This design was run with a modified .lib file in place of the original IHP SG13G2 PDK's. Gate delays, capacitances and power were changed (see the excerpt below), so these are not the results of the original IHP SG13G2. The PDK's .lef, .gds and wire RC files are unchanged.

--- src/rtl/pfvf_req_router.sv ---
// PF/VF/VA request router: table decode, one holding stage, timeout drop
// and saturating error counters.
module pfvf_req_router #(
   parameter int NUM_PORTS = 8,
   parameter int DATA_W    = 64,
   parameter int PF_W      = 3,
   parameter int VF_W      = 11,
   parameter logic [NUM_PORTS-1:0][PF_W-1:0] PORT_PF =
      {3'd0, 3'd1, 3'd2, 3'd3, 3'd4, 3'd0, 3'd0, 3'd0},
   parameter logic [NUM_PORTS-1:0][VF_W-1:0] PORT_VF =
      {11'd0, 11'd0, 11'd0, 11'd0, 11'd0, 11'd0, 11'd1, 11'd2},
   parameter logic [NUM_PORTS-1:0] PORT_VA = 8'b0000_0111,
   parameter int TIMEOUT   = 1024
) (
   input  logic                 clk,
   input  logic                 rst_n,
   input  logic                 in_valid,
   output logic                 in_ready,
   input  logic [PF_W-1:0]      in_pf,
   input  logic [VF_W-1:0]      in_vf,
   input  logic                 in_va,
   input  logic [DATA_W-1:0]    in_data,
   output logic [NUM_PORTS:0]   out_valid,
   input  logic [NUM_PORTS:0]   out_ready,
   output logic [DATA_W-1:0]    out_data,
   output logic [15:0]          unmatched_cnt,
   output logic [15:0]          timeout_cnt,
   output logic                 err_sticky,
   input  logic                 err_clr
);

   localparam int DW = $clog2(NUM_PORTS + 1);
   localparam int CW = (TIMEOUT > 1) ? $clog2(TIMEOUT) : 1;
   localparam logic TO_EN = (TIMEOUT != 0);
   localparam logic [CW-1:0] TO_LAST = CW'(TIMEOUT - 1);
   localparam logic [DW-1:0] DEF_PORT = DW'(NUM_PORTS);

   typedef enum logic {IDLE, HOLD} state_t;

   state_t            state_q, state_d;
   logic [DW-1:0]     dest_q;
   logic [DW-1:0]     dec_dest;
   logic [DATA_W-1:0] data_q;
   logic [CW-1:0]     wait_q;
   logic              sel_ready;
   logic              accept;
   logic              drop;
   logic              inc_unm;
   logic              inc_to;

   // Scan from the top so the lowest matching index wins.
   always_comb begin
      dec_dest = DEF_PORT;
      for (int i = NUM_PORTS - 1; i >= 0; i--) begin
         if (in_pf == PORT_PF[i] && in_va == PORT_VA[i] &&
             (!PORT_VA[i] || in_vf == PORT_VF[i]))
            dec_dest = DW'(i);
      end
   end

   assign sel_ready = out_ready[dest_q];

   always_comb begin
      out_valid = '0;
      if (state_q == HOLD)
         out_valid[dest_q] = 1'b1;
   end

   always_comb begin
      state_d  = state_q;
      in_ready = 1'b0;
      drop     = 1'b0;
      unique case (state_q)
         IDLE: begin
            in_ready = 1'b1;
            if (in_valid)
               state_d = HOLD;
         end
         HOLD: begin
            in_ready = sel_ready;
            drop     = TO_EN && !sel_ready && (wait_q == TO_LAST);
            if ((sel_ready && !in_valid) || drop)
               state_d = IDLE;
         end
         default: state_d = IDLE;
      endcase
   end

   assign accept   = in_valid && in_ready;
   assign inc_unm  = accept && (dec_dest == DEF_PORT);
   assign inc_to   = drop;
   assign out_data = data_q;

   always_ff @(posedge clk) begin
      if (!rst_n) begin
         state_q <= IDLE;
         dest_q  <= '0;
         data_q  <= '0;
         wait_q  <= '0;
      end else begin
         state_q <= state_d;
         if (accept) begin
            dest_q <= dec_dest;
            data_q <= in_data;
            wait_q <= '0;
         end else if (drop) begin
            wait_q <= '0;
         end else if (state_q == HOLD && !sel_ready && TO_EN) begin
            wait_q <= wait_q + CW'(1);
         end
      end
   end

   // A same-cycle event beats err_clr: count restarts at 1, flag stays set.
   always_ff @(posedge clk) begin
      if (!rst_n) begin
         unmatched_cnt <= '0;
         timeout_cnt   <= '0;
         err_sticky    <= 1'b0;
      end else begin
         if (err_clr)
            unmatched_cnt <= {15'd0, inc_unm};
         else if (inc_unm && unmatched_cnt != 16'hFFFF)
            unmatched_cnt <= unmatched_cnt + 16'd1;

         if (err_clr)
            timeout_cnt <= {15'd0, inc_to};
         else if (inc_to && timeout_cnt != 16'hFFFF)
            timeout_cnt <= timeout_cnt + 16'd1;

         if (inc_unm || inc_to)
            err_sticky <= 1'b1;
         else if (err_clr)
            err_sticky <= 1'b0;
      end
   end

endmodule
--- config.mk ---
export PLATFORM = ihp-sg13g2
export DESIGN_NAME = pfvf_req_router
export DESIGN_NICKNAME = d
export VERILOG_FILES = /design/src/rtl/pfvf_req_router.sv
export SDC_FILE = /design/constraint.sdc
export NUM_CORES = 1
export LEC_CHECK = 0
export BUFFER_PORTS_ARGS = -buffer_cell sg13g2_buf_4
export CAP_MARGIN = 10
export CORE_MARGIN = 20
export CORE_UTILIZATION = 47
export CTS_CLUSTER_DIAMETER = 200
export DETAILED_ROUTE_END_ITERATION = 8
export GPL_TIMING_DRIVEN = 0
export HOLD_SLACK_MARGIN = 0.02
export LIB_FILES = /design/modified/sg13g2_stdcell_typ_1p20V_25C.lib
export PLACE_DENSITY_LB_ADDON = 0.08
export SLEW_MARGIN = 10
export SYNTH_ARGS = -nofsm -noshare
export SYNTH_HDL_FRONTEND = slang
export SYNTH_SLANG_ARGS = --single-unit
--- constraint.sdc ---
create_clock -name clk -period 1.7 [get_ports clk]
set_input_delay 0.17 -clock clk [delete_from_list [all_inputs] [get_ports clk]]
set_output_delay 0.17 -clock clk [all_outputs]
set_load 0.005 [all_outputs]
--- ihp-sg13g2_excerpts/config.mk ---
# Some lines of ihp-sg13g2/config.mk
# The design's config.mk overrides what is set with ?=.
export DONT_USE_CELLS += \
sg13g2_lgcp_1 \
sg13g2_sighold \
sg13g2_slgcp_1 \
sg13g2_dfrbp_2
export CORE_MARGIN ?= 17.5
export PLACE_DENSITY ?= 0.65
export MIN_ROUTING_LAYER    ?= Metal2
export MAX_ROUTING_LAYER    ?= Metal5
--- ihp-sg13g2_excerpts/tech.lef ---
# Some lines of ihp-sg13g2/lef/sg13g2_tech.lef
LAYER Metal2
  TYPE ROUTING ;
  DIRECTION VERTICAL ;
  PITCH 0.48 ;
  WIDTH 0.20 ;
END Metal2
LAYER Metal3
  TYPE ROUTING ;
  DIRECTION HORIZONTAL ;
  PITCH 0.42 ;
  WIDTH 0.20 ;
END Metal3
LAYER Metal4
  TYPE ROUTING ;
  DIRECTION VERTICAL ;
  PITCH 0.48 ;
  WIDTH 0.20 ;
END Metal4
LAYER Metal5
  TYPE ROUTING ;
  DIRECTION HORIZONTAL ;
  PITCH 0.42 ;
  WIDTH 0.20 ;
END Metal5
# Some lines of ihp-sg13g2/lef/sg13g2_stdcell.lef
SITE CoreSite
  CLASS CORE ;
  SIZE 0.48 BY 3.78 ;
END CoreSite
--- ihp-sg13g2_excerpts/setRC.tcl ---
# Some lines of ihp-sg13g2/setRC.tcl
# Resistance in kohm and capacitance in pF, per um of wire. Final timing uses extracted values instead.
set_layer_rc -layer Metal2 -resistance 2.53519E-03 -capacitance 1.69121E-04
set_layer_rc -layer Metal3 -resistance 1.54329E-03 -capacitance 1.82832E-04
set_layer_rc -layer Metal4 -resistance 6.31424E-04 -capacitance 1.66454E-04
set_layer_rc -layer Metal5 -resistance 6.84051E-04 -capacitance 8.57431E-05
set_wire_rc -signal -resistance 2.07259E-03 -capacitance 1.73072E-04
set_wire_rc -clock -resistance 2.48603E-03 -capacitance 1.44812E-04
--- ihp-sg13g2_excerpts/modified/cells.lib ---
/* Modified .lib (not the original IHP SG13G2 values) */
/* An excerpt, not the whole library; the values are the modified ones that the flow read. Cells:
   for some kinds of gate, the type with the most total area after synthesis (run 1). Some cells of
   the worst setup path after layout (run 1) are included. Delay tables are given for some arcs of
   that path, cut to the rows and columns near its slews and loads. Where several tables fit an
   arc's edges, the slowest sets its delay; tables that set no delay on this path are left out. The
   other tables are samples, cut to their first index points. Everything else is left out. */
/* /design/modified/sg13g2_stdcell_typ_1p20V_25C.lib (modified) */
library (sg13g2_stdcell_typ_1p20V_25C) {
  delay_model : table_lookup;
  capacitive_load_unit (1,pf);
  leakage_power_unit : "1pW";
  time_unit : "1ns";
  voltage_unit : "1V";
  nom_voltage : 1.2;
  power_lut_template (POWER_7x7ds1) {
    variable_1 : input_transition_time;
    variable_2 : total_output_net_capacitance;
  }
  lu_table_template (TIMING_DELAY_7x7ds1) {
    variable_1 : input_net_transition;
    variable_2 : total_output_net_capacitance;
  }
  power_lut_template (passive_POWER_7x1ds1) {
    variable_1 : input_transition_time;
  }
  cell (sg13g2_a21oi_1) {
    area : 9.072;
    cell_leakage_power : 218.651;
    pin (Y) {
      direction : "output";
      function : "!((A1*A2)+B1)";
      max_capacitance : 0.3;
      internal_power () {
        related_pin : "B1";
        rise_power (POWER_7x7ds1) {
          index_1 ("0.0186, 0.0966, 0.174");
          index_2 ("0.001, 0.0234, 0.039");
          values ( \
            "0.00295441, 0.00354387, 0.00348949", \
            "0.0028761, 0.00321601, 0.00327929", \
            "0.00307897, 0.00311517, 0.00319356" \
          );
        }
      }
    }
    pin (A1) {
      direction : "input";
      capacitance : 0.00286322;
    }
    pin (A2) {
      direction : "input";
      capacitance : 0.00289702;
    }
    pin (B1) {
      direction : "input";
      capacitance : 0.00273438;
    }
  }
  cell (sg13g2_a21oi_2) {
    area : 14.5152;
    pin (Y) {
      direction : "output";
      function : "!((A1*A2)+B1)";
      max_capacitance : 0.6;
      timing () {
        related_pin : "A2";
        timing_sense : negative_unate;
        timing_type : combinational;
        cell_rise (TIMING_DELAY_7x7ds1) {
          index_1 ("0.0186, 0.0966");
          index_2 ("0.001, 0.0468");
          values ( \
            "0.0474257, 0.172722", \
            "0.0730502, 0.203536" \
          );
        }
      }
    }
    pin (A1) {
      direction : "input";
      capacitance : 0.00552239;
    }
    pin (A2) {
      direction : "input";
      capacitance : 0.00577627;
    }
    pin (B1) {
      direction : "input";
      capacitance : 0.0053581;
    }
  }
  cell (sg13g2_and2_1) {
    area : 9.072;
    cell_leakage_power : 189.902;
    pin (X) {
      direction : "output";
      function : "(A*B)";
      max_capacitance : 0.3;
      timing () {
        related_pin : "A";
        timing_sense : positive_unate;
        timing_type : combinational;
        cell_rise (TIMING_DELAY_7x7ds1) {
          index_1 ("0.0186, 0.0966, 0.174");
          index_2 ("0.001, 0.0234, 0.039");
          values ( \
            "0.0563529, 0.11482, 0.151967", \
            "0.0837141, 0.143008, 0.180091", \
            "0.101669, 0.161666, 0.198941" \
          );
        }
      }
    }
    pin (A) {
      direction : "input";
      capacitance : 0.00266969;
    }
    pin (B) {
      direction : "input";
      capacitance : 0.00266293;
    }
  }
  cell (sg13g2_buf_1) {
    area : 7.2576;
    cell_leakage_power : 176.507;
    pin (X) {
      direction : "output";
      function : "A";
      max_capacitance : 0.3;
      timing () {
        related_pin : "A";
        timing_sense : positive_unate;
        timing_type : combinational;
        cell_rise (TIMING_DELAY_7x7ds1) {
          index_1 ("0.0186, 0.0966, 0.174");
          index_2 ("0.001, 0.0234, 0.039");
          values ( \
            "0.0412517, 0.0957114, 0.13188", \
            "0.0688687, 0.123859, 0.160086", \
            "0.086144, 0.141747, 0.177905" \
          );
        }
      }
    }
    pin (A) {
      direction : "input";
      capacitance : 0.00217285;
    }
  }
  cell (sg13g2_dfrbpq_1) {
    area : 48.9888;
    cell_leakage_power : 581.988;
    pin (Q) {
      direction : "output";
      function : "IQ";
      max_capacitance : 0.3;
    }
    pin (CLK) {
      direction : "input";
      capacitance : 0.0034898;
      internal_power () {
        rise_power (passive_POWER_7x1ds1) {
          index_1 ("0.0186, 0.0966");
          values ( \
            "0.00994212, 0.00959445" \
          );
        }
      }
    }
    pin (D) {
      direction : "input";
      capacitance : 0.00178872;
    }
    pin (RESET_B) {
      direction : "input";
      capacitance : 0.00640919;
    }
    ff (IQ,IQN) {
      clear : "RESET_B'";
      clocked_on : "CLK";
      next_state : "D";
    }
  }
  cell (sg13g2_dfrbpq_2) {
    area : 50.8032;
    pin (Q) {
      direction : "output";
      function : "IQ";
      max_capacitance : 0.6;
      timing () {
        related_pin : "CLK";
        timing_sense : non_unate;
        timing_type : rising_edge;
        cell_fall (TIMING_DELAY_7x7ds1) {
          index_1 ("0.0186, 0.0966, 0.174");
          index_2 ("0.001, 0.0468, 0.078");
          values ( \
            "0.228511, 0.313962, 0.361992", \
            "0.279991, 0.365343, 0.413426", \
            "0.314673, 0.400018, 0.448106" \
          );
        }
      }
    }
    pin (CLK) {
      direction : "input";
      capacitance : 0.00350162;
    }
    pin (D) {
      direction : "input";
      capacitance : 0.00179333;
    }
    pin (RESET_B) {
      direction : "input";
      capacitance : 0.00646471;
    }
    ff (IQ,IQN) {
      clear : "RESET_B'";
      clocked_on : "CLK";
      next_state : "D";
    }
  }
  cell (sg13g2_inv_1) {
    area : 5.4432;
    cell_leakage_power : 94.5048;
    pin (Y) {
      direction : "output";
      function : "!(A)";
      max_capacitance : 0.3;
      timing () {
        related_pin : "A";
        timing_sense : negative_unate;
        timing_type : combinational;
        cell_rise (TIMING_DELAY_7x7ds1) {
          index_1 ("0.0186, 0.0966, 0.174");
          index_2 ("0.001, 0.0234");
          values ( \
            "0.0180969, 0.0747093", \
            "0.0350534, 0.112094", \
            "0.0435242, 0.141706" \
          );
        }
      }
    }
    pin (A) {
      direction : "input";
      capacitance : 0.00341227;
    }
  }
  cell (sg13g2_mux2_1) {
    area : 18.144;
    cell_leakage_power : 330.094;
    pin (X) {
      direction : "output";
      function : "(!S*A0)+(S*A1)";
      max_capacitance : 0.3;
      timing () {
        related_pin : "S";
        timing_sense : negative_unate;
        timing_type : combinational;
        when : "(A0 * !A1)";
        cell_rise (TIMING_DELAY_7x7ds1) {
          index_1 ("0.0186, 0.0966, 0.174, 0.3294");
          index_2 ("0.001, 0.0234, 0.039");
          values ( \
            "0.167565, 0.267966, 0.331306", \
            "0.215851, 0.316403, 0.379764", \
            "0.245881, 0.346395, 0.409641", \
            "0.288504, 0.38911, 0.452446" \
          );
        }
      }
    }
    pin (A0) {
      direction : "input";
      capacitance : 0.00291958;
    }
    pin (A1) {
      direction : "input";
      capacitance : 0.00302884;
    }
    pin (S) {
      direction : "input";
      capacitance : 0.00530283;
    }
  }
  cell (sg13g2_nand2_1) {
    area : 7.2576;
    cell_leakage_power : 87.7452;
    pin (Y) {
      direction : "output";
      function : "!(A*B)";
      max_capacitance : 0.3;
      internal_power () {
        related_pin : "B";
        rise_power (POWER_7x7ds1) {
          index_1 ("0.0186, 0.0966");
          index_2 ("0.001, 0.0234");
          values ( \
            "0.0020716, 0.00222829", \
            "0.00190959, 0.00208372" \
          );
        }
      }
    }
    pin (A) {
      direction : "input";
      capacitance : 0.00320338;
    }
    pin (B) {
      direction : "input";
      capacitance : 0.00330571;
    }
  }
  cell (sg13g2_nand4_1) {
    area : 10.8864;
    pin (Y) {
      direction : "output";
      function : "!(A*B*C*D)";
      max_capacitance : 0.3;
      timing () {
        related_pin : "D";
        timing_sense : negative_unate;
        timing_type : combinational;
        cell_fall (TIMING_DELAY_7x7ds1) {
          index_1 ("0.0186, 0.0966");
          index_2 ("0.001, 0.0234");
          values ( \
            "0.121116, 0.380899", \
            "0.158839, 0.423378" \
          );
        }
      }
    }
    pin (A) {
      direction : "input";
      capacitance : 0.00318684;
    }
    pin (B) {
      direction : "input";
      capacitance : 0.00334148;
    }
    pin (C) {
      direction : "input";
      capacitance : 0.00336227;
    }
    pin (D) {
      direction : "input";
      capacitance : 0.00332927;
    }
  }
  cell (sg13g2_nor2_1) {
    area : 7.2576;
    cell_leakage_power : 103.654;
    pin (Y) {
      direction : "output";
      function : "!(A+B)";
      max_capacitance : 0.3;
      timing () {
        related_pin : "A";
        timing_sense : negative_unate;
        timing_type : combinational;
        cell_rise (TIMING_DELAY_7x7ds1) {
          index_1 ("0.0186, 0.0966, 0.174");
          index_2 ("0.001, 0.0234");
          values ( \
            "0.0453037, 0.18675", \
            "0.0708594, 0.220363", \
            "0.0847454, 0.249692" \
          );
        }
      }
    }
    pin (A) {
      direction : "input";
      capacitance : 0.00331434;
    }
    pin (B) {
      direction : "input";
      capacitance : 0.00318178;
    }
  }
  cell (sg13g2_o21ai_1) {
    area : 9.072;
    cell_leakage_power : 130.439;
    pin (Y) {
      direction : "output";
      function : "!((A1+A2)*B1)";
      max_capacitance : 0.3;
      timing () {
        related_pin : "A1";
        timing_sense : negative_unate;
        timing_type : combinational;
        cell_fall (TIMING_DELAY_7x7ds1) {
          index_1 ("0.0186, 0.0966, 0.174");
          index_2 ("0.001, 0.0234, 0.039");
          values ( \
            "0.0648798, 0.197938, 0.288534", \
            "0.102497, 0.247177, 0.338429", \
            "0.12584, 0.288817, 0.383674" \
          );
        }
      }
    }
    pin (A1) {
      direction : "input";
      capacitance : 0.00340527;
    }
    pin (A2) {
      direction : "input";
      capacitance : 0.00337401;
    }
    pin (B1) {
      direction : "input";
      capacitance : 0.00324173;
    }
  }
  cell (sg13g2_or3_1) {
    area : 12.7008;
    cell_leakage_power : 113.388;
    pin (X) {
      direction : "output";
      function : "(A+B+C)";
      max_capacitance : 0.3;
    }
    pin (A) {
      direction : "input";
      capacitance : 0.00233481;
    }
    pin (B) {
      direction : "input";
      capacitance : 0.00227487;
    }
    pin (C) {
      direction : "input";
      capacitance : 0.00216277;
    }
  }
  cell (sg13g2_or4_1) {
    area : 14.5152;
    pin (X) {
      direction : "output";
      function : "(A+B+C+D)";
      max_capacitance : 0.3;
      timing () {
        related_pin : "B";
        timing_sense : positive_unate;
        timing_type : combinational;
        cell_fall (TIMING_DELAY_7x7ds1) {
          index_1 ("0.0186, 0.0966, 0.174");
          index_2 ("0.001, 0.0234");
          values ( \
            "0.14506, 0.214606", \
            "0.166281, 0.235953", \
            "0.182126, 0.252286" \
          );
        }
      }
    }
    pin (A) {
      direction : "input";
      capacitance : 0.00232906;
    }
    pin (B) {
      direction : "input";
      capacitance : 0.00224744;
    }
    pin (C) {
      direction : "input";
      capacitance : 0.00221795;
    }
    pin (D) {
      direction : "input";
      capacitance : 0.00214406;
    }
  }
  cell (sg13g2_tiehi) {
    area : 7.2576;
    cell_leakage_power : 95.2284;
    pin (L_HI) {
      direction : "output";
      function : "1";
    }
  }
  cell (sg13g2_xnor2_1) {
    area : 14.5152;
    cell_leakage_power : 383.691;
    pin (Y) {
      direction : "output";
      function : "!(A^B)";
      max_capacitance : 0.3;
      timing () {
        related_pin : "A";
        timing_sense : non_unate;
        timing_type : combinational;
        cell_rise (TIMING_DELAY_7x7ds1) {
          index_1 ("0.0186, 0.0966");
          index_2 ("0.001, 0.0234");
          values ( \
            "0.0739787, 0.253524", \
            "0.111435, 0.297273" \
          );
        }
      }
    }
    pin (A) {
      direction : "input";
      capacitance : 0.00612775;
    }
    pin (B) {
      direction : "input";
      capacitance : 0.00554626;
    }
  }
}
The following results are with the modified .lib, not the original.
Word level (Yosys, flattened, before mapping)
Index checks and enable logic that the tools add are counted.
{"block": "op_classes", "add_sub_neg": 3, "magnitude_cmp": 2, "n_eq_ne": 10, "mux": 24, "bitwise_logic": 3, "n_reduce_logical": 28}
{"op": "adder 16 x 1 -> 16 bit, second input constant", "count": 2}
{"op": "2-to-1 mux 4 bit", "count": 8}
{"op": "inequality test 16 bit, second input constant", "count": 2}
{"op": "logical AND 1 bit", "count": 17}
{"op": "== test 11 x 1 -> 1 bit, second input constant", "count": 1}
{"op": "== test 11 x 2 -> 1 bit, second input constant", "count": 1}
{"op": "logical NOT 11 bit", "count": 1}
{"op": "2-to-1 mux 1 bit", "count": 11}
{"op": "adder 10 x 1 -> 10 bit, second input constant", "count": 1}
{"op": "== test 10 bit, second input constant", "count": 1}
{"op": "2-to-1 mux 9 bit", "count": 1}
{"op": "== test 3 x 2 -> 1 bit, second input constant", "count": 2}
{"op": "nonzero test 2 bit", "count": 3}
{"op": "< comparator 4 x 5 -> 1 bit, second input constant", "count": 1}
{"op": "binary-select mux 1 bit (select 4 bit)", "count": 1}
{"op": "demux 1 bit (select 4 bit)", "count": 1}
{"op": "== test 4 bit, second input constant", "count": 1}
{"op": "greater-or-equal comparator 4 x 1 -> 1 bit, second input constant", "count": 1}
{"op": "case mux 1 bit (2 select lines)", "count": 2}
{"op": "== test 3 x 1 -> 1 bit, second input constant", "count": 1}
{"op": "== test 3 bit, second input constant", "count": 1}
{"op": "logical NOT 3 bit", "count": 1}
{"op": "inverter 1 bit", "count": 3}
{"op": "OR reduction 3 bit", "count": 1}
{"op": "other kinds (3)", "count": 5}
{"block": "word_totals", "reg_bits": 112, "in_bits": 92, "output_inout_bits": 107, "elab_cells": 79}

Longest topological paths before layout
Gate-level depths: netlist (run 1).
{"block": "depth", "word_depth": 15, "ltp_mapped": 10}

Least setup slack after synthesis (run 1)
Ideal clock, no wire load.
{"block": "synth_timing", "path_kind": "register -> register", "start": "register wait_q[0]", "end": "register timeout_cnt[12]", "setup_time_ns": 0.167, "t_arrival_ns": 1.481, "t_required_ns": 1.533, "slack_ns": 0.052, "stages_incl_launch_ff": 9, "path_buffers": 2, "synth_period_minus_slack_ns": 1.648, "cell_sequence": "dfrbpq_1 > nand3_1 > buf_1 > nor4_2 > nand3_1 > buf_4 > nor3_2 > nand2_2 > mux2_1"}
{"block": "synth_via", "elab_chain_cells": 4}
{"item": "start, declared", "line_no": "44", "rtl": "logic [CW-1:0] wait_q;"}
{"item": "start signal, assigned", "line_no": "109", "rtl": "wait_q <= wait_q + CW'(1);"}
{"item": "== test 10 bit", "line_no": "81", "rtl": "drop = TO_EN && !sel_ready && (wait_q == TO_LAST);"}
{"item": "logical AND 1 bit", "line_no": "81"}
{"item": "2-to-1 mux 1 bit", "line_no": "73", "rtl": "unique case (state_q)"}
{"item": "logical AND 1 bit", "line_no": "128", "rtl": "else if (inc_to && timeout_cnt != 16'hFFFF)"}
{"item": "end signal, assigned", "line_no": "127", "rtl": "timeout_cnt <= {15'd0, inc_to};"}
{"item": "end signal, assigned", "line_no": "129", "rtl": "timeout_cnt <= timeout_cnt + 16'd1;"}
{"item": "end, declared", "line_no": "27", "rtl": "output logic [15:0] timeout_cnt,"}
Every way passes these cells.
A chain may end at the register's enable or synchronous reset.

Worst setup path after layout (run 1)
{"block": "layout_timing", "start": "register dest_q[1]", "end": "register unmatched_cnt[10]"}
{"block": "layout_via", "elab_chain_cells": 6}
{"item": "start, declared", "line_no": "41", "rtl": "logic [DW-1:0] dest_q;"}
{"item": "start signal, assigned", "line_no": "103", "rtl": "dest_q <= dec_dest;"}
{"item": "binary-select mux 1 bit (select 4 bit)", "line_no": "61", "rtl": "assign sel_ready = out_ready[dest_q];"}
{"item": "2-to-1 mux 1 bit (not written as such)", "line_no": "61"}
{"item": "case mux 1 bit (2 select lines)", "line_no": "73"}
{"item": "logical AND 1 bit", "line_no": "89", "rtl": "assign accept = in_valid && in_ready;"}
{"item": "logical AND 1 bit", "line_no": "90", "rtl": "assign inc_unm = accept && (dec_dest == DEF_PORT);"}
{"item": "logical AND 1 bit", "line_no": "123", "rtl": "else if (inc_unm && unmatched_cnt != 16'hFFFF)"}
{"item": "end signal, assigned", "line_no": "122", "rtl": "unmatched_cnt <= {15'd0, inc_unm};"}
{"item": "end signal, assigned", "line_no": "124", "rtl": "unmatched_cnt <= unmatched_cnt + 16'd1;"}
{"item": "end, declared", "line_no": "26", "rtl": "output logic [15:0] unmatched_cnt,"}
Every way passes these cells. The select of a mux whose other input is x is not followed.

The excerpt's cells in the synthesized netlist (run 1)
{"lib_cell": "dfrbpq_1", "count": 112, "total_area_um2": 5486.7}
{"lib_cell": "nand2_1", "count": 157, "total_area_um2": 1139.4}
{"lib_cell": "a21oi_1", "count": 96, "total_area_um2": 870.9}
{"lib_cell": "nor2_1", "count": 37, "total_area_um2": 268.5}
{"lib_cell": "buf_1", "count": 31, "total_area_um2": 225.0}
{"lib_cell": "o21ai_1", "count": 20, "total_area_um2": 181.4}
{"lib_cell": "xnor2_1", "count": 12, "total_area_um2": 174.2}
{"lib_cell": "and2_1", "count": 16, "total_area_um2": 145.2}
{"lib_cell": "nand4_1", "count": 12, "total_area_um2": 130.6}
{"lib_cell": "mux2_1", "count": 7, "total_area_um2": 127.0}
{"lib_cell": "or3_1", "count": 9, "total_area_um2": 114.3}
{"lib_cell": "inv_1", "count": 18, "total_area_um2": 98.0}
{"lib_cell": "or4_1", "count": 2, "total_area_um2": 29.0}
{"lib_cell": "tiehi", "count": 1, "total_area_um2": 7.3}
{"lib_cell": "other types (17)", "count": 108, "total_area_um2": 1197.5}
{"lib_cell": "total", "count": 638, "total_area_um2": 10195.1}

Slew, load and delay along the final worst setup path (run 1)
Loads are pin plus wire capacitance. Wire resistance can move a delay away from a plain table lookup.
{"block": "layout_path_start", "path_kind": "register -> register", "launch_clock_arrival_ns": 0.2351}
{"lib_cell": "dfrbpq_2", "arc": "CLK->Q", "edge_in_out": "rise->fall", "input_wire_delay_ns": 0.0000, "input_slew_ns": 0.0244, "fanout": 2, "output_load_pF": 0.0122, "arc_delay_ns": 0.2533}
{"lib_cell": "mux2_1", "arc": "S->X", "edge_in_out": "fall->rise", "input_wire_delay_ns": 0.0002, "input_slew_ns": 0.0440, "fanout": 1, "output_load_pF": 0.0068, "arc_delay_ns": 0.2091}
{"lib_cell": "o21ai_1", "arc": "A1->Y", "edge_in_out": "rise->fall", "input_wire_delay_ns": 0.0001, "input_slew_ns": 0.0638, "fanout": 2, "output_load_pF": 0.0106, "arc_delay_ns": 0.1468}
{"lib_cell": "or4_1", "arc": "B->X", "edge_in_out": "fall->fall", "input_wire_delay_ns": 0.0001, "input_slew_ns": 0.1140, "fanout": 2, "output_load_pF": 0.0142, "arc_delay_ns": 0.2107}
{"lib_cell": "a21oi_2", "arc": "A2->Y", "edge_in_out": "fall->rise", "input_wire_delay_ns": 0.0003, "input_slew_ns": 0.0624, "fanout": 2, "output_load_pF": 0.0149, "arc_delay_ns": 0.1006}
{"lib_cell": "buf_1", "arc": "A->X", "edge_in_out": "rise->rise", "input_wire_delay_ns": 0.0001, "input_slew_ns": 0.0809, "fanout": 1, "output_load_pF": 0.0048, "arc_delay_ns": 0.0726}
{"lib_cell": "buf_1", "arc": "A->X", "edge_in_out": "rise->rise", "input_wire_delay_ns": 0.0001, "input_slew_ns": 0.0258, "fanout": 2, "output_load_pF": 0.0160, "arc_delay_ns": 0.0801}
{"lib_cell": "nand4_1", "arc": "D->Y", "edge_in_out": "rise->fall", "input_wire_delay_ns": 0.0004, "input_slew_ns": 0.0606, "fanout": 1, "output_load_pF": 0.0070, "arc_delay_ns": 0.2120}
{"lib_cell": "mux2_1", "arc": "S->X", "edge_in_out": "fall->rise", "input_wire_delay_ns": 0.0001, "input_slew_ns": 0.1790, "fanout": 1, "output_load_pF": 0.0046, "arc_delay_ns": 0.2634}
{"block": "layout_capture", "t_arrival_ns": 1.7849, "t_required_ns": 1.7687, "slack_ns": -0.0162}

The following results are with the modified .lib, not the original.
==> impl_metrics.ini, run 1 <==
[outcome]
status = finished, violations left
violations = fanout limit, setup timing

[drt]
wl_um = 28000
wl_metal3_um = 10700
vias = 5713
dr_wl_metal4_um = 1080
viasPerCell = 5.48
drtIter0Drc = 284
wire_per_inst_um = 26.9
drc = 0
ant_nets = 0
first_pass_iters = 4
metal2_length_um = 16200

[placement]
io_buffers = 198
dpl_cell_area_mm2 = 0.0141
dp.cells = 982
dp_hpwl_um = 21600
globalplace.congestion = 0.582

[timing]
setup_slack_ns = -0.0162
worst_pin_slew_ns = 0.526
drv_slew = 0
min_period_ns = 1.72
period_share_pct = 101
rsz0062_at_grt = yes
finalSetupViolCount = 1
worst_hold_slack_ns = 0.0979
slew_headroom_pct = 79.0
finalClockSkew_ns = 0.00423
fmax_mhz = 583
drv_fanout = 1
timing.final.hold_violations = 0

[clock_network]
clkSinkCount = 112
cts_tree = built
clk_latency_ns = 0.24
cts_root_buf = buf_8
cts_buffers = 17
ctsHtreeMaxLevel = 4
clk_pin_slew_ns = 0.02
clockBufferDepth = 2

[die]
io_pins = 199
die_w_um = 187
fp.dieArea_mm2 = 0.0351
die_h_um = 187
initial_core_util_pct = 48.3
rows = 38
coreArea_mm2 = 0.0211
n_tap_cell = 0

[cells_and_area]
drive_gt1_share_pct = 37.8
area_growth_pct = 60.5
nNetsFinal = 1136
num_antenna_cells = 0
layout_commonest_cell = buf_4
fin_cells = 1042
final_area_mm2 = 0.0164
layout_common_cells = 207 x buf_4, 112 x tiehi, 108 x nand2_1

[global_routing]
grt_pass1_wl_um = 41400
overflow = 0
grt_max_degree = 17
grt_pass1_vias = 5801
grt_usage_pct = 10.3
antenna_found_initial = 0

[logic_synthesis]
synth_xor_area_share_pct = 1.71
synth_compound_area_share_pct = 10.9
synthMuxAreaShare_pct = 1.25
synth_comb_area_leader = simple AND/OR/NAND/NOR gates
synth_cells = 638
synth_area_mm2 = 0.0102
yosys_warnings = 1
synthDistinctLibCells = 31
synth-simple-area-share_pct = 27.2
ys_seq_elements = 112
syn_avg_cell_area_um2 = 16.0
seq_area_frac_synth_pct = 53.8

[critical_path]
crit_path_start_kind = flop
path_cells = mux2_1, o21ai_1, or4_1, a21oi_2, buf_1, buf_1, nand4_1, mux2_1
cp.arrival_ns = 1.78
end_kind = flop
critPathMaxFanout = 2
cp_data_required_time_ns = 1.77
rr_startpoint = dest_q[1]
reg2reg_depth = 8
crit_slowest_cell = mux2_1
cpPeakStageDelay_ns = 0.26
worst_r2r_endpoint = unmatched_cnt[10]
reg2reg_slack_ns = -0.02
critical_path_class = reg -> reg

[pwr]
peakVddDrop_mv = 6.77
power.leakage_nw = 680
p_per_area_mw_per_mm2 = 392

[worst_hold_path]
min_from = rst_n
hold_path_end = unmatched_cnt[0]
hold_path.class = in -> reg
hold_depth = 2

[job]
cap_violations = 0
[routing by layer]
layer	GRT usage [%]	part of all wire, %	up-vias
Metal5	0	0	-
Metal4	0.354	3.8	0
Metal3	14.5	38	168
Metal2	28.2	58	2593
Metal1	-	-	2952
[sequential cells by signal, indices dropped and copies added (netlist names)]
signal and count:
out_data 64, timeout_cnt 16, unmatched_cnt 16, wait_q 10, dest_q 4, err_sticky 1
state_q 1
[Yosys cell counts]
library cell / number / share of area (%)
a21oi_1: 96 / 8.5
a221oi_1: 4 / 0.57
and2_1: 16 / 1.4
and3_1: 4 / 0.50
and4_1: 9 / 1.3
buf_1: 31 / 2.2
buf_2: 13 / 1.2
buf_4: 3 / 0.43
buf_8: 1 / 0.23
dfrbpq_1: 112 / 54
inv_1: 18 / 0.96
inv_2: 1 / 0.071
mux2_1: 7 / 1.2
nand2_1: 157 / 11
nand2_2: 2 / 0.21
nand2b_1: 11 / 0.98
nand3_1: 20 / 1.8
nand3b_1: 4 / 0.50
nand4_1: 12 / 1.3
nor2_1: 37 / 2.6
nor2b_1: 4 / 0.36
nor3_1: 10 / 0.89
nor3_2: 1 / 0.16
nor4_1: 15 / 1.6
nor4_2: 4 / 0.85
o21ai_1: 20 / 1.8
or2_1: 2 / 0.18
or3_1: 9 / 1.1
or4_1: 2 / 0.28
tiehi: 1 / 0.071
xnor2_1: 12 / 1.7
[worst max-delay path by stage]
stage | startpoint | endpoint | cells past startpoint
after floorplan | wait_q[0] | timeout_cnt[12] | 8
after global placement | dest_q[3] | dest_q[2] | 9
after detailed placement | dest_q[2] | out_data[56] | 13
after CTS | dest_q[2] | timeout_cnt[12] | 10
after global routing | dest_q[1] | unmatched_cnt[10] | 8
final | dest_q[1] | unmatched_cnt[10] | 8
[what timing repair did]
item,4_1_cts,5_1_grt
gates resized for setup,101,105
setup endpoints to repair,112,106
setup buffers,20,26
pin swaps,31,68
hold buffers,0,0
endpoints found under the hold margin,0,0
[where the power goes]
group	switching (mW)	internal (mW)
clock network	0.793	1.40
registers	0.0458	3.33
logic	0.374	0.457
[critical path, delay by kind of cell (launching register included)]
family          cells  cell delay, ns
mux                 2            0.47
compound gates      2            0.25
simple gates        2            0.42
flops               1            0.25
buf+inv             2            0.15
[kinds of logic after synthesis]
family,Yosys count
AO/OA/AOI/OAI,120
XOR/XNOR,12
buffers and inverters,67
flip-flops,112
multiplexers,7
other,1
AND/OR/NAND/NOR,319
[final cells by class]
type,count,area [um2]
sequential,112,5500
fill,878,4740
multi-input combinational,458,4680
timing repair buffer,278,3940
tie,112,813
clock buffer,17,749
buffer,46,568
inverter,19,105
[through the flow]
step	total power [mW]	setup TNS (ns)	util [%]	worst slack, ns
floorplan	3.64	0	-	0.0516
detailed placement	4.00	-44.92	67.0	-0.660
global route	6.59	-3.99	77.6	-0.0996
CTS	6.32	-0.0135	73.7	-0.0122
global placement	3.95	-16.64	65.8	-0.223
finish	6.41	-0.0162	77.6	-0.0162
No activity file was read; power rests on OpenSTA's default activity.
==> inputs of run 2 (changes only) <==
PLACE_DENSITY_LB_ADDON = 0.05   (was 0.08)
The following results are with the modified .lib, not the original.
==> run 2 against run 1 <==
Against the previous run: the flow still finishes with violations (fanout limit, setup timing); core utilization increased by 0.069 points; sequential share of layout area about the same; combinational power decreased by 2%; largest power group unchanged; highest routed layer unchanged.
==> impl_metrics.ini, run 2 (synthesis results as in run 1) <==
[clock_network]
clk_pin_slew_ns = 0.02
cts_buffers = 17
cts_root_buf = buf_8
clk_latency_ns = 0.24
ctsHtreeMaxLevel = 4
clockBufferDepth = 2
clkSinkCount = 112
cts_tree = built

[critical_path]
cpPeakStageDelay_ns = 0.32
reg2reg_depth = 6
critPathMaxFanout = 6
critical_path_class = reg -> reg
path_cells = nand3_1, nor2_1, nand2_1, nor4_2, nand2_2, mux2_1
cp.arrival_ns = 1.80
end_kind = flop
crit_slowest_cell = dfrbpq_1
crit_path_start_kind = flop
reg2reg_slack_ns = -0.03
cp_data_required_time_ns = 1.77

[pwr]
p_per_area_mw_per_mm2 = 390
peakVddDrop_mv = 25.1
power.leakage_nw = 689

[placement]
dp_hpwl_um = 21900
pre_cts_slack_ns = -0.683
io_buffers = 198
dp.cells = 982
globalplace.congestion = 0.592

[timing]
period_share_pct = 102
setup_slack_ns = -0.0292
min_period_ns = 1.73
finalSetupViolCount = 3
drv_slew = 0
rsz0062_at_grt = yes
drv_fanout = 1
worst_hold_slack_ns = 0.0942
timing.final.hold_violations = 0
fmax_mhz = 578
finalSetupTns_ns = -0.0612
worst_pin_slew_ns = 0.485
finalClockSkew_ns = 0.00889
slew_headroom_pct = 80.7

[die]
n_tap_cell = 0
rows = 38
io_pins = 199
initial_core_util_pct = 48.3
die_h_um = 187
coreArea_mm2 = 0.0211
fp.dieArea_mm2 = 0.0351
die_w_um = 187

[global_routing]
antenna_found_initial = 0
grt_usage_pct = 10.2
grt_pass1_vias = 5653
grt_max_degree = 17
grt_pass1_wl_um = 41000
overflow = 0

[drt]
dr_wl_metal4_um = 1380
wl_metal3_um = 10600
wire_per_inst_um = 26.7
metal2_length_um = 16100
ant_nets = 0
drtIter0Drc = 394
vias = 5811
drc = 0
viasPerCell = 5.52
first_pass_iters = 5
wl_um = 28100

[worst_hold_path]
hold_path.class = in -> reg
hold_depth = 2

[cells_and_area]
layout_commonest_cell = buf_4
drive_gt1_share_pct = 35.9
num_antenna_cells = 0
area_growth_pct = 60.6
fin_cells = 1052
nNetsFinal = 1146
largest_register_ffs = 64
layout_common_cells = 212 x buf_4, 113 x nand2_1, 112 x tiehi

[job]
cap_violations = 0

[outcome]
violations = fanout limit, setup timing
status = finished, violations left
## run 2: layout make-up
cell class                 count  area, um2
buffer                        45        595
clock buffer                  17        749
fill                         833       4720
inverter                      19        105
multi-input combinational    458       4620
sequential                   112       5500
tie                          112        813
timing repair buffer         289       3990
## run 2: report_power, final
part	total [mW]	switching (mW)	internal (mW)
Clock	2.19	0.786	1.40
Combinational	0.815	0.367	0.447
Sequential	3.38	0.0459	3.33
Total	6.38	1.20	5.18
## run 2: stage by stage
| stage | power (mW) | utilization, % | area [um2] |
|---|---|---|---|
| after global placement | 3.96 | 65.8 | 13900 |
| after detailed placement | 4.00 | 67.0 | 14100 |
| after global routing | 6.57 | 77.6 | 16400 |
| final | 6.38 | 77.6 | 16400 |
| after CTS | 6.30 | 73.4 | 15500 |
| after floorplan | 3.64 | - | 11000 |
## run 2: path summary, 6_finish.rpt
check	startpoint	to
hold reg to reg	out_data[42]	out_data[42]
setup reg to reg	timeout_cnt[1]	timeout_cnt[6]
setup / recovery	timeout_cnt[1]	timeout_cnt[6]
hold / removal	rst_n	unmatched_cnt[0]
## run 2: what timing repair did
item	4_1_cts	5_1_grt
hold buffers	0	0
gates cloned	0	0
pin swaps	34	71
gates resized for setup	95	96
setup buffers	19	41
setup endpoints to repair	112	107
## run 2: routing by layer
layer | GRT usage [%] | vias to the layer above | part of all wire (%)
Metal1 | - | 2961 | -
Metal5 | 0 | - | 0
Metal4 | 0.139 | 0 | 4.9
Metal2 | 28.2 | 2621 | 57
Metal3 | 14.1 | 229 | 38
## run 2: worst max-delay path: cells and delay by family, from the launching register on
kind | cells | cell delay [ns]
AND/OR/NAND/NOR | 5 | 1.01
flip-flops | 1 | 0.32
multiplexers | 1 | 0.22
==> inputs of run 3 (changes only) <==
CTS_CLUSTER_SIZE = 6   (was unset)
PLACE_DENSITY = 0.87   (was unset)
PLACE_DENSITY_LB_ADDON = unset   (was 0.05)
The following results are with the modified .lib, not the original.
==> run 3 against run 2 <==
Against the previous run: the run still ends with fanout limit, setup timing unresolved; die area stayed put; register-to-register slack worse by 0.08 ns; fmax is 4.4% lower; flip-flop and latch count stayed put; clock power hardly changed; critical path type unchanged; largest power group unchanged.
==> impl_metrics.ini, run 3 (synthesis results as in run 1) <==
[timing]
worst_pin_slew_ns = 0.622
finalSetupViolCount = 7
timing.final.hold_violations = 0
slew_headroom_pct = 75.2
drv_slew = 0
finalClockSkew_ns = 0.00747
finalSetupTns_ns = -0.252
min_period_ns = 1.81
drv_fanout = 1
period_share_pct = 106
setup_slack_ns = -0.109
rsz0062_at_grt = yes
fmax_mhz = 553

[cells_and_area]
num_antenna_cells = 0
fillerInstances = 795
drive_gt1_share_pct = 35.3
layout_common_cells = 207 x buf_4, 115 x nand2_1, 112 x tiehi
nNetsFinal = 1137
layout_commonest_cell = buf_4
final_area_mm2 = 0.0163
area_growth_pct = 59.9
largest_register_ffs = 64

[global_routing]
grt_pass1_vias = 5736
overflow = 0
grt_pass1_wl_um = 41500
grt_max_degree = 17
grt_usage_pct = 10.4
antenna_found_initial = 0

[pwr]
power.leakage_nw = 716
p_per_area_mw_per_mm2 = 395
total_power_mw = 6.44
peakVddDrop_mv = 5.75

[drt]
viasPerCell = 5.81
wire_per_inst_um = 29.0
ant_nets = 0
drc = 0
drtIter0Drc = 385
vias = 6059
first_pass_iters = 4
wl_um = 30200

[critical_path]
cpPeakStageDelay_ns = 0.29
critical_path_class = reg -> reg
path_cells = and3_1, buf_1, and4_2, a221oi_1, buf_2, buf_4, nand4_1, o21ai_1, a21oi_1
cp_top_family = compound AO/OA/AOI/OAI gates
cp_data_required_time_ns = 1.75
cp.buffers_inverters = 3
crit_slowest_cell = dfrbpq_2
critPathMaxFanout = 8
end_kind = flop
crit_path_start_kind = flop
cp.arrival_ns = 1.86
cp.depth = 9
rr_startpoint = unmatched_cnt[1]
crit_start = unmatched_cnt[1]
reg2reg_depth = 9

[worst_hold_path]
hold_path.class = in -> reg
hold_depth = 2
min_from = rst_n

[clock_network]
cts_tree = built
cts_hold_buf = 0
ctsHtreeMaxLevel = 4
clk_latency_ns = 0.24
cts_buffers = 17
cts_root_buf = buf_8
clk_pin_slew_ns = 0.02
clockBufferDepth = 2
clkSinkCount = 112

[placement]
dp_hpwl_um = 20800
dpl_cell_area_mm2 = 0.0141
io_buffers = 198
globalplace.congestion = 0.596
pre_cts_slack_ns = -0.608

[die]
n_tap_cell = 0
die_w_um = 187
rows = 38
io_pins = 199
coreArea_mm2 = 0.0211
fp.dieArea_mm2 = 0.0351
initial_core_util_pct = 48.3
die_h_um = 187

[outcome]
violations = fanout limit, setup timing
status = finished, violations left

[job]
cap_violations = 0
run 3: cell count changes in the layout (fill, tap and decap cells not counted), moves of 2 or more:
cell,delta
nand2_2,-2
dfrbpq_1,-4
buf_8,+16
buf_1,-17
dfrbpq_2,+4
buf_4,-5
buf_16,-3
a21oi_2,-17
nor4_2,-3
nand2_1,+2
nor4_1,+3
a21oi_1,+17
run 3: area by class of cell:
class                   count  area (um2)  share of cell area [%]
clock buffers              17         749                    4.60
tie cells                 112         813                    4.99
inverters                  19         105                   0.646
repair buffers            279        3990                    24.5
plain buffers              46         640                    3.93
flip-flops and latches    112        5510                    33.8
multi-input cells         458        4490                    27.6
run 3: final timing paths:
path | endpoint | slack (ns)
max reg2reg | unmatched_cnt[6] | -0.11
min reg2reg | out_data[38] | 0.40
max | unmatched_cnt[6] | -0.11
min | unmatched_cnt[0] | 0.10
run 3: metal layers:
metal   part of all wire (%)  track usage, %  wire length, um  up-vias
Metal4                   5.0           0.215             1520        6
Metal2                    56            28.3            16900     2837
Metal5                  0.13               0               40        -
Metal1                     -               -                -     2947
Metal3                    39            14.9            11800      269
run 3: power by group:
group | internal [mW] | switching, mW | total (mW)
sequential | 3.33 | 0.0443 | 3.38
clock | 1.40 | 0.808 | 2.21
combinational | 0.468 | 0.379 | 0.848
total | 5.20 | 1.23 | 6.44
run 3: what timing repair did:
item / in CTS / in global routing
setup buffers: 15 / 31
gates resized for setup: 115 / 75
endpoints found under the setup margin: 111 / 102
pin swaps: 39 / 47
run 3: stage by stage:
step,hold WS [ns],std cells,utilization (%)
2_1_floorplan,0.266,749,-
3_3_place_gp,0.332,947,65.8
3_5_place_dp,0.334,982,67.0
4_1_cts,0.0934,1013,74.0
5_1_grt,0.0933,1043,77.3
6_report,0.101,1043,77.3
